--- config.mk ---
export PLATFORM = asap7
export DESIGN_NAME = usr_access_capture
export DESIGN_NICKNAME = d
export VERILOG_FILES = /design/src/rtl/usr_access_pkg.sv /design/src/rtl/usr_access_sync.sv /design/src/rtl/usr_access_capture.sv
export SDC_FILE = /design/constraint.sdc
export NUM_CORES = 1
export LEC_CHECK = 0
export BUFFER_PORTS_ARGS = -buffer_cell BUFx3_ASAP7_75t_R
export CAP_MARGIN = 20
export CORE_MARGIN = 1.2
export CORE_UTILIZATION = 58
export CORNER = WC
export CTS_CLUSTER_DIAMETER = 25
export CTS_CLUSTER_SIZE = 40
export DETAILED_ROUTE_END_ITERATION = 10
export GPL_TIMING_DRIVEN = 0
export PLACE_DENSITY = 0.81
export SLEW_MARGIN = 20
export SYNTH_ARGS = -nofsm -noshare
export SYNTH_HDL_FRONTEND = slang
export SYNTH_SLANG_ARGS = --single-unit
--- constraint.sdc ---
# times in ps, capacitances in fF
create_clock -name clk -period 560 [get_ports clk]
set_input_delay 28 -clock clk [delete_from_list [all_inputs] [get_ports clk]]
set_output_delay 28 -clock clk [all_outputs]
set_load 3 [all_outputs]
--- src/rtl/usr_access_pkg.sv ---
// Shared types for the USR_ACCESS timestamp capture: FSM states, field bit map
// of the configuration word and the decoded-field struct.
package usr_access_pkg;

  typedef enum logic [1:0] {
    IDLE   = 2'd0,
    SETTLE = 2'd1,
    CHECK  = 2'd2,
    DONE   = 2'd3
  } state_t;

  localparam int DAY_LSB   = 27;
  localparam int DAY_W     = 5;
  localparam int MONTH_LSB = 23;
  localparam int MONTH_W   = 4;
  localparam int YEAR_LSB  = 17;
  localparam int YEAR_W    = 6;
  localparam int HOUR_LSB  = 12;
  localparam int HOUR_W    = 5;
  localparam int MIN_LSB   = 6;
  localparam int MIN_W     = 6;
  localparam int SEC_LSB   = 0;
  localparam int SEC_W     = 6;
  localparam int YEAR_OUT_W = 12;

  typedef struct packed {
    logic [DAY_W-1:0]      day;
    logic [MONTH_W-1:0]    month;
    logic [YEAR_OUT_W-1:0] year;
    logic [HOUR_W-1:0]     hour;
    logic [MIN_W-1:0]      min;
    logic [SEC_W-1:0]      sec;
  } ts_fields_t;

  // The 6-bit year field is an offset from year_base; 12 bits cannot overflow.
  function automatic ts_fields_t decode_ts(input logic [31:0] word,
                                           input logic [YEAR_OUT_W-1:0] year_base);
    ts_fields_t f;
    f.day   = word[DAY_LSB   +: DAY_W];
    f.month = word[MONTH_LSB +: MONTH_W];
    f.year  = year_base + {{(YEAR_OUT_W-YEAR_W){1'b0}}, word[YEAR_LSB +: YEAR_W]};
    f.hour  = word[HOUR_LSB  +: HOUR_W];
    f.min   = word[MIN_LSB   +: MIN_W];
    f.sec   = word[SEC_LSB   +: SEC_W];
    return f;
  endfunction

endpackage

--- src/rtl/usr_access_sync.sv ---
// Multi-flop bit synchroniser for DATAVALID, cleared to 0 by asynchronous
// active-low reset.
module usr_access_sync #(
  parameter int STAGES = 2
) (
  input  logic clk,
  input  logic rst_n,
  input  logic i_d,
  output logic o_q
);

  logic [STAGES-1:0] r_sync;

  always_ff @(posedge clk or negedge rst_n) begin
    if (!rst_n) begin
      r_sync <= '0;
    end else begin
      r_sync <= {r_sync[STAGES-2:0], i_d};
    end
  end

  assign o_q = r_sync[STAGES-1];

endmodule

--- src/rtl/usr_access_capture.sv ---
// Captures the USR_ACCESS word once DATAVALID is synchronised and DATA is stable,
// then holds the decoded build timestamp. Define USR_ACCESS_RANGE_CHECK_EN to
// range-check the fields and drive ts_error; otherwise every word is accepted.
module usr_access_capture
  import usr_access_pkg::*;
#(
  parameter int SYNC_STAGES   = 2,
  parameter int STABLE_CYCLES = 4,
  parameter int YEAR_BASE     = 2000
) (
  input  logic        clk,
  input  logic        rst_n,
  input  logic [31:0] usr_data,
  input  logic        usr_datavalid,
  input  logic        refresh,
  output logic [31:0] ts_raw,
  output logic [4:0]  ts_day,
  output logic [3:0]  ts_month,
  output logic [11:0] ts_year,
  output logic [4:0]  ts_hour,
  output logic [5:0]  ts_min,
  output logic [5:0]  ts_sec,
  output logic        ts_valid,
  output logic        ts_error,
  output logic        ts_update
);

  localparam logic [7:0]            STABLE_CNT  = 8'(STABLE_CYCLES);
  localparam logic [YEAR_OUT_W-1:0] YEAR_BASE_W = YEAR_OUT_W'(YEAR_BASE);

  state_t      r_state;
  state_t      w_next;
  logic        w_vsync;
  logic        w_match;
  logic        w_hold_load;
  logic        w_cnt_inc;
  logic        w_publish;
  logic        w_clear;
  logic        w_pass;
  logic [31:0] r_hold;
  logic [31:0] r_raw;
  logic [7:0]  r_cnt;
  ts_fields_t  w_dec;
  ts_fields_t  r_fields;
  logic        r_valid;
  logic        r_update;

  usr_access_sync #(
    .STAGES(SYNC_STAGES)
  ) u_sync (
    .clk  (clk),
    .rst_n(rst_n),
    .i_d  (usr_datavalid),
    .o_q  (w_vsync)
  );

  assign w_match = (usr_data == r_hold);
  assign w_dec   = decode_ts(r_hold, YEAR_BASE_W);

  always_ff @(posedge clk or negedge rst_n) begin
    if (!rst_n) begin
      r_state <= IDLE;
    end else begin
      r_state <= w_next;
    end
  end

  always_comb begin
    w_next = r_state;
    case (r_state)
      IDLE:   if (w_vsync) w_next = SETTLE;
      SETTLE: begin
        if (!w_vsync) begin
          w_next = IDLE;
        end else if (w_match && (r_cnt >= STABLE_CNT)) begin
          w_next = CHECK;
        end
      end
      // A refresh arriving as the result would be published discards it.
      CHECK:  w_next = refresh ? IDLE : DONE;
      DONE:   if (refresh) w_next = IDLE;
      default: w_next = IDLE;
    endcase
  end

  always_comb begin
    w_hold_load = 1'b0;
    w_cnt_inc   = 1'b0;
    w_publish   = 1'b0;
    w_clear     = 1'b0;
    case (r_state)
      IDLE:   w_hold_load = w_vsync;
      SETTLE: begin
        if (w_vsync) begin
          w_hold_load = !w_match;
          w_cnt_inc   = w_match;
        end
      end
      CHECK:  w_publish = !refresh;
      DONE:   w_clear   = refresh;
      default: ;
    endcase
  end

  // Debounce: every change of DATA reloads the hold word and restarts the count.
  always_ff @(posedge clk or negedge rst_n) begin
    if (!rst_n) begin
      r_hold <= '0;
      r_cnt  <= '0;
    end else if (w_hold_load) begin
      r_hold <= usr_data;
      r_cnt  <= 8'd1;
    end else if (w_cnt_inc && (r_cnt != 8'hFF)) begin
      r_cnt  <= r_cnt + 8'd1;
    end
  end

  always_ff @(posedge clk or negedge rst_n) begin
    if (!rst_n) begin
      r_raw    <= '0;
      r_fields <= '0;
      r_valid  <= 1'b0;
      r_update <= 1'b0;
    end else begin
      r_update <= w_publish;
      if (w_publish) begin
        r_raw    <= r_hold;
        r_fields <= w_dec;
        r_valid  <= w_pass;
      end else if (w_clear) begin
        r_valid  <= 1'b0;
      end
    end
  end

`ifdef USR_ACCESS_RANGE_CHECK_EN
  logic r_error;

  assign w_pass = (w_dec.day != '0) && (w_dec.month != '0) && (w_dec.month <= 4'd12) &&
                  (w_dec.hour <= 5'd23) && (w_dec.min <= 6'd59) && (w_dec.sec <= 6'd59);

  always_ff @(posedge clk or negedge rst_n) begin
    if (!rst_n) begin
      r_error <= 1'b0;
    end else if (w_publish) begin
      r_error <= !w_pass;
    end else if (w_clear) begin
      r_error <= 1'b0;
    end
  end

  assign ts_error = r_error;
`else
  assign w_pass   = 1'b1;
  assign ts_error = 1'b0;
`endif

  assign ts_raw    = r_raw;
  assign ts_day    = r_fields.day;
  assign ts_month  = r_fields.month;
  assign ts_year   = r_fields.year;
  assign ts_hour   = r_fields.hour;
  assign ts_min    = r_fields.min;
  assign ts_sec    = r_fields.sec;
  assign ts_valid  = r_valid;
  assign ts_update = r_update;

endmodule

==> results.yml, run 1 <==
run_status:
  status: "finished, final reports clean"
global_route:
  grt_max_degree: 40
  grt_pass1_vias: 6297
  grt_use_total_pct: 11.2
  grt_pass1_wl_mm: 3.05
  gr-total-overflow: 0
setup_path:
  cp-start-kind: "flip-flop"
  crit_fanout: 8
  reg2reg_to: "r_cnt[3]"
  endpoint_kind: "flip-flop"
  arrival_ps: 583
  worstSetupPathType: "flip-flop to flip-flop"
  max_stage_delay_ps: 134
  rr_worst_depth: 8
  slowest_stage: "DFFASRHQNx1"
  r2r_start: "r_hold[21]"
  ff2ff_setup_slack_ps: 42
  crit_buf_inv: 3
  required_ps: 626
  crit_chain: "XOR2x2, AND4x1, AND4x1, BUFx3, AND4x1, BUFx3, OA211x2, BUFx3"
  critical_path.top_delay_family: "simple AND/OR/NAND/NOR gates"
floorplan:
  die_h_um: 14.5
  rows: 44
  coreArea_um2: 143
  dieArea_um2: 210
  die_x_um: 14.5
  start_util_pct: 59.4
  ioPinCount: 109
sta:
  setup_slack_ps: 42.4
  hold_violations: 0
  fin_skew_ps: 5.76
  max_freq_mhz: 1930
  final.period_utilization_pct: 92.4
  setup-tns-final_ps: 0
  finalMaxSlewViolations: 0
  worst_pin_slew_ps: 124
  min_period_ps: 518
  rsz0062_at_grt: "false"
  setup_viol: 0
  max_slew_margin_pct: 61.3
clock_tree:
  ctsRootBufferMaster: "BUFx4"
  holdBufCountCts: 8
  clock_path_buffers: 2
  clk_pin_slew_ps: 37
  htreeDepth: 3
  cts_made_buffers: 9
  worstSkewPairLatency_ps: 94
  cts_tree: "built"
  cts.sinks: 82
  ctsResizeCount: 0
  postCtsSetupRepairBufs: 0
place:
  place_inst: 904
  dp_hpwl_mm: 1.47
  dp_slack_ps: 56.8
  gp_congestion: 0.587
  dpl_cell_area_um2: 101
  portBuffers: 107
logic_synthesis:
  yosys.area.top_type: "DFFASRHQNx1"
  synth_cells: 626
  syn_area_per_cell_um2: 0.136
  synth-seq-area-share_pct: 36.6
  synthTopCellsByArea: "DFFASRHQNx1, OA21x2, AO31x2, OR3x1, BUFx2"
  synth.top_cell.area_share_pct: 36.6
  ys_ff_latch: 82
  yosysUniqueCellTypes: 27
  syn_area_um2: 84.9
  synth_warnings: 1
routing:
  dr.first_iter.drc_count: 189
  drtAntennaViolNets: 0
  vias: 6795
  via_per_inst: 7.32
  routedWlPerCell_um: 2.10
  totalWireLength_mm: 1.95
  dr.pass1.iters: 4
  route.detailed.drc: 0
final_layout:
  syn2layout_area_growth_pct: 21.8
  layout_common_cells: "BUFx3, BUFx2, INVx1, DFFASRHQNx1, TIEHIx1"
  drive_above_1_share_pct: 44.9
  diodes: 0
  fin_cells: 928
  layout.cells.most_common: "BUFx3"
  nFillCells: 731
  finalInstanceArea_um2: 103
  layout.nets: 872
  final_core_util_pct: 72.3
worst_hold_path:
  hold_path_startpoint: "usr_datavalid"
  worst_hold_path.endpoint: "u_sync.r_sync[0]"
  min_path_type: "input port to flip-flop"
  hold_path_depth: 4
power_and_ir_drop:
  leakage_nw: 1250
  ir_drop_uv: 1020
  p_per_area_mw_per_mm2: 2590
flow_run:
  maxCapViolations: 0
synth_stat cells:
cell and instances:
OR5x1 34, BUFx2 79, XNOR2x2 6, AO21x1 20, AND4x1 11, DFFASRHQNx1 82
TIEHIx1 1, BUFx3 12, OA211x2 5, AOI21x1 1, AND2x2 6, AO31x2 30
OA21x2 71, AND3x1 34, XNOR2x1 11, OAI22x1 1, XOR2x2 35, TIELOx1 1
AND5x1 1, INVx1 82, NAND2x1 21, AOI211x1 1, OR3x1 68, AO32x1 1
OR4x1 8, OAI21x1 3, NOR2x1 1
state kept, by name (all words and copies together) (netlist names):
register and count:
ts_update 1, ts_valid 1, r_state 2, ts_raw 32, r_hold 32, r_cnt 8, u_sync.r_sync 2, ts_year 4
stage by stage:
| step | hold WS, ps | power, mW |
|---|---|---|
| 2_1_floorplan | -0.248 | 0.164 |
| 3_3_place_gp | 32.8 | 0.179 |
| 3_5_place_dp | 32.8 | 0.182 |
| 4_1_cts | 1.12 | 0.268 |
| 5_1_grt | 1.74 | 0.276 |
| 6_report | 5.87 | 0.268 |
logic make-up (layout without fill, tap and decap cells):
family | count (synthesis) | count (layout) | share of synthesized area, %
AO/OA/AOI/OAI | 133 | 133 | 20.6
XOR/XNOR | 52 | 52 | 10.0
buffers and inverters | 173 | 306 | 12.2
flip-flops | 82 | 82 | 36.6
other | 2 | 83 | 0.103
AND/OR/NAND/NOR | 184 | 184 | 20.5
per-layer routing:
| metal | routed length (um) | track usage [%] | vias to the layer above |
|---|---|---|---|
| M7 | 0 | 0 | - |
| M6 | 0 | 0 | 0 |
| M5 | 104 | 4.67 | 0 |
| M4 | 217 | 1.92 | 98 |
| M3 | 1000 | 24.1 | 579 |
| M2 | 618 | 24.0 | 3676 |
| M1 | - | - | 2442 |
where the power goes:
group | total [mW] | leakage, nW | internal (mW) | switching [mW]
logic | 0.0740 | 1050 | 0.0404 | 0.0326
clock network | 0.0871 | 29.6 | 0.0422 | 0.0448
registers | 0.107 | 176 | 0.0991 | 0.00769
worst reg2reg max path, stage by stage, from the launching register on:
cell and delay [ps]:
DFFASRHQNx1 134, XOR2x2 66, AND4x1 49, AND4x1 48, BUFx3 35, AND4x1 49, BUFx3 39, OA211x2 44
BUFx3 25
how the worst max path moves through the flow:
stage	startpoint	endpoint	slack (ps)	cells past startpoint
floorplan	r_hold[21]	r_cnt[2]	82	8
global placement	r_hold[21]	r_cnt[3]	56	8
detailed placement	r_hold[21]	r_cnt[2]	57	8
CTS	r_hold[21]	r_cnt[3]	43	8
global route	r_hold[21]	r_cnt[3]	32	8
finish	r_hold[21]	r_cnt[3]	42	8
layout make-up:
| cell class | instances | area, um2 | share of cell area, % |
|---|---|---|---|
| tie | 83 | 3.63 | 3.51 |
| tap | 88 | 2.57 | 2.48 |
| timing repair buffer | 118 | 10.7 | 10.3 |
| multi-input combinational | 369 | 43.4 | 41.9 |
| inverter | 82 | 3.59 | 3.47 |
| sequential | 82 | 31.1 | 30.0 |
| clock buffer | 14 | 1.65 | 1.59 |
| buffer | 91 | 6.81 | 6.58 |
| clock inverter | 1 | 0.0729 | 0.0705 |
Power figures use the tool's default switching activity.
==> run 2: changes to the inputs <==
CORE_MARGIN = not set   (was 1.2)
==> results.yml, run 2 (synthesis results as in run 1) <==
clock_tree:
  ctsRootBufferMaster: "BUFx4"
  postCtsSetupRepairBufs: 0
  clk_pin_slew_ps: 40
  htreeDepth: 3
  cts_made_buffers: 9
  worstSkewPairLatency_ps: 94
  clock_path_buffers: 2
  cts.sinks: 82
  cts_tree: "built"
sta:
  rsz0062_at_grt: "false"
  fin_worst_hold_slack_ps: 6.42
  fin_skew_ps: 6.99
  min_period_ps: 525
  setup_slack_ps: 34.5
  max_freq_mhz: 1900
  finalMaxSlewViolations: 0
  setup_viol: 0
  max_slew_margin_pct: 36.3
  worst_pin_slew_ps: 204
  hold_violations: 0
  final.period_utilization_pct: 93.8
  setup-tns-final_ps: 0
place:
  dp_hpwl_mm: 1.45
  gp_congestion: 0.594
  portBuffers: 107
  dpl_cell_area_um2: 101
  dp_slack_ps: 50.4
global_route:
  gr-total-overflow: 0
  grt_pass1_wl_mm: 3.00
  grt_max_degree: 31
  grt_pass1_vias: 6218
  grt_use_total_pct: 11.9
setup_path:
  required_ps: 624
  endpoint_kind: "flip-flop"
  arrival_ps: 589
  crit_fanout: 8
  cp-start-kind: "flip-flop"
  worstSetupPathType: "flip-flop to flip-flop"
routing:
  route.detailed.drc: 0
  totalWireLength_mm: 1.91
  dr.pass1.iters: 4
  dr.first_iter.drc_count: 158
  routedWlPerCell_um: 2.05
  vias: 6689
  drtAntennaViolNets: 0
  via_per_inst: 7.21
run_status:
  status: "finished, final reports clean"
final_layout:
  layout.cells.most_common: "BUFx3"
  diodes: 0
  drive_above_1_share_pct: 44.9
  finalInstanceArea_um2: 103
  layout.nets: 872
  syn2layout_area_growth_pct: 21.8
  layout_common_cells: "BUFx3, BUFx2, INVx1, DFFASRHQNx1, TIEHIx1"
floorplan:
  die_x_um: 14.1
  ioPinCount: 109
  dieArea_um2: 199
  coreArea_um2: 143
  rows: 44
  start_util_pct: 59.4
  die_h_um: 14.1
power_and_ir_drop:
  leakage_nw: 1250
  p_per_area_mw_per_mm2: 2590
  ir_drop_uv: 1370
  total_power_mw: 0.268
worst_hold_path:
  min_path_type: "input port to flip-flop"
flow_run:
  maxCapViolations: 0
-- run 2: worst max-delay path, stage by stage, from the launching register on --
cell and delay, ps:
DFFASRHQNx1 136, XOR2x2 66, AND4x1 48, AND4x1 50, BUFx3 36, AND4x1 49
BUFx3 40, OA211x2 44, BUFx3 24
-- run 2: power breakdown --
part | internal (mW) | total (mW) | switching (mW)
logic | 0.0402 | 0.0736 | 0.0323
registers | 0.0990 | 0.107 | 0.00768
clock network | 0.0410 | 0.0874 | 0.0464
-- run 2: per-layer routing --
metal	up-vias	global-route usage, %	wire, um
M4	102	3.06	229
M2	3588	25.0	605
M7	-	0	0
M5	0	4.44	96
M6	0	0	0
M3	552	25.2	973
M1	2447	-	-
-- run 2: final cells by class --
| cell class | instances | area, um2 |
|---|---|---|
| Multi-Input combinational cell | 369 | 43.4 |
| Fill cell | 753 | 39.6 |
| Sequential cell | 82 | 31.1 |
| Timing Repair Buffer | 118 | 10.6 |
| Buffer | 91 | 6.81 |
| Tie cell | 83 | 3.63 |
| Inverter | 82 | 3.59 |
| Tap cell | 88 | 2.57 |
| Clock buffer | 12 | 1.50 |
| Clock inverter | 3 | 0.248 |
-- run 2: timing repair --
item                                   in CTS  in global routing
endpoints found under the hold margin      34                  1
gates resized for setup                     0                  0
hold buffers                                8                  1
-- run 2: path summary, 6_finish.rpt --
path | slack (ps) | startpoint | cells after the start | endpoint
min in group asynchronous | 17 | rst_n | 5 | ts_raw[16]
worst max register to register | 35 | r_hold[21] | 8 | r_cnt[3]
worst min register to register | 70 | u_sync.r_sync[0] | 1 | u_sync.r_sync[1]
worst max-delay path | 35 | r_hold[21] | 8 | r_cnt[3]
max in group asynchronous | 441 | rst_n | 5 | r_hold[3]
worst min-delay path | 6 | usr_datavalid | 4 | u_sync.r_sync[0]
-- run 2: stage by stage --
step,cells,utilization (%)
floorplan,707,-
global placement,902,70.2
detailed placement,904,70.6
CTS,927,72.2
global route,928,72.3
finish,928,72.3
==> run 3: changes to the inputs <==
CORE_UTILIZATION = 40   (was 58)
PLACE_DENSITY = 0.59   (was 0.81)
==> results.yml, run 3 (synthesis results as in run 1) <==
global_route:
  busiest_layer: "M2"
  grtUsagem3_pct: 18.7
  grt_max_degree: 39
  grt_pass1_wl_mm: 3.21
  use_m2_pct: 19.7
  gr-total-overflow: 0
  grt_use_m4_pct: 2.19
  grt_pass1_vias: 6303
  grt_use_total_pct: 9.03
clock_tree:
  cts_tree: "built"
  htreeDepth: 3
  ctsRootBufferMaster: "BUFx4"
  cts_made_buffers: 9
  clk_pin_slew_ps: 42
  cts.sinks: 82
  worstSkewPairLatency_ps: 97
  clock_path_buffers: 2
setup_path:
  worstSetupPathType: "flip-flop to flip-flop"
  arrival_ps: 593
  endpoint_kind: "flip-flop"
  required_ps: 627
  crit_fanout: 8
  cp-start-kind: "flip-flop"
routing:
  route.detailed.drc: 0
  routedWlPerCell_um: 2.18
  totalWireLength_mm: 2.06
  drtAntennaViolNets: 0
  vias: 6637
  dr.first_iter.drc_count: 131
  dr.pass1.iters: 4
  via_per_inst: 7.01
final_layout:
  layout_common_cells: "BUFx3, BUFx2, INVx1, DFFASRHQNx1, TIEHIx1"
  diodes: 0
  drive_above_1_share_pct: 44.9
  nFillCells: 1116
  final_core_util_pct: 50.0
  layout.cells.most_common: "BUFx3"
  syn2layout_area_growth_pct: 22.4
  finalInstanceArea_um2: 104
  layout.nets: 872
floorplan:
  dieArea_um2: 275
  coreArea_um2: 208
  die_h_um: 16.6
  rows: 53
  ioPinCount: 109
  start_util_pct: 40.9
  die_x_um: 16.6
sta:
  hold_violations: 0
  max_freq_mhz: 1900
  min_period_ps: 525
  setup-tns-final_ps: 0
  worst_pin_slew_ps: 102
  max_slew_margin_pct: 68.1
  final.period_utilization_pct: 93.8
  fin_skew_ps: 8.02
  rsz0062_at_grt: "false"
  fin_worst_hold_slack_ps: 6.29
  setup_viol: 0
  finalMaxSlewViolations: 0
power_and_ir_drop:
  total_power_mw: 0.268
  leakage_nw: 1250
  p_per_area_mw_per_mm2: 2580
  ir_drop_uv: 1400
place:
  dp_hpwl_mm: 1.54
  gp_congestion: 0.562
  portBuffers: 107
  dpl_cell_area_um2: 102
worst_hold_path:
  min_path_type: "input port to async pin"
run_status:
  status: "finished, final reports clean"
flow_run:
  maxCapViolations: 0
==> run 3: cell count changes in the layout (fill, tap and decap cells not counted), sizes merged <==
cell  delta
INV      +2
BUF      -1
==> run 3: worst paths after layout <==
check	startpoint	endpoint	slack, ps	depth (start not counted)
max in group asynchronous	rst_n	r_hold[11]	393	6
setup / recovery	r_hold[21]	r_cnt[3]	35	8
hold reg to reg	u_sync.r_sync[0]	u_sync.r_sync[1]	73	1
min in group clk	usr_data[4]	r_hold[4]	13	4
hold / removal	rst_n	ts_raw[14]	6	4
setup reg to reg	r_hold[21]	r_cnt[3]	35	8
==> run 3: timing repair <==
action                    CTS  global route
hold buffers                9             0
gates resized for setup     0             0
hold endpoints to repair   48             0
setup buffers               0             0
==> run 3: final cells by class <==
class	instances	area [um2]	area share (%)
Buffer	91	6.81	6.55
Clock buffer	11	1.30	1.25
Clock inverter	5	0.437	0.421
Inverter	82	3.59	3.45
Multi-Input combinational cell	369	43.4	41.7
Sequential cell	82	31.1	29.9
Tap cell	106	3.09	2.97
Tie cell	83	3.63	3.49
Timing Repair Buffer	118	10.7	10.3
==> run 3: metal layers <==
metal	wire [um]	vias up
M7	0	-
M6	0	0
M5	97	2
M4	166	95
M3	1030	411
M2	766	3681
M1	-	2448
==> run 3: through the flow <==
step | setup slack [ps] | cells
finish | 34.5 | 947
global route | 20.9 | 947
CTS | 34.9 | 947
detailed placement | 48.6 | 922
global placement | 46.1 | 920
floorplan | 81.9 | 707
==> run 3: worst max-delay path: stages (launching register included) <==
cell and delay, ps:
DFFASRHQNx1 136, XOR2x2 65, AND4x1 49, AND4x1 48
BUFx3 36, AND4x1 50, BUFx3 40, OA211x2 44
BUFx3 24
==> run 3: power breakdown <==
part | internal (mW) | switching (mW) | leakage [nW]
Clock | 0.0369 | 0.0500 | 29.5
Sequential | 0.0989 | 0.00759 | 176
Combinational | 0.0403 | 0.0328 | 1050
Total | 0.176 | 0.0904 | 1250
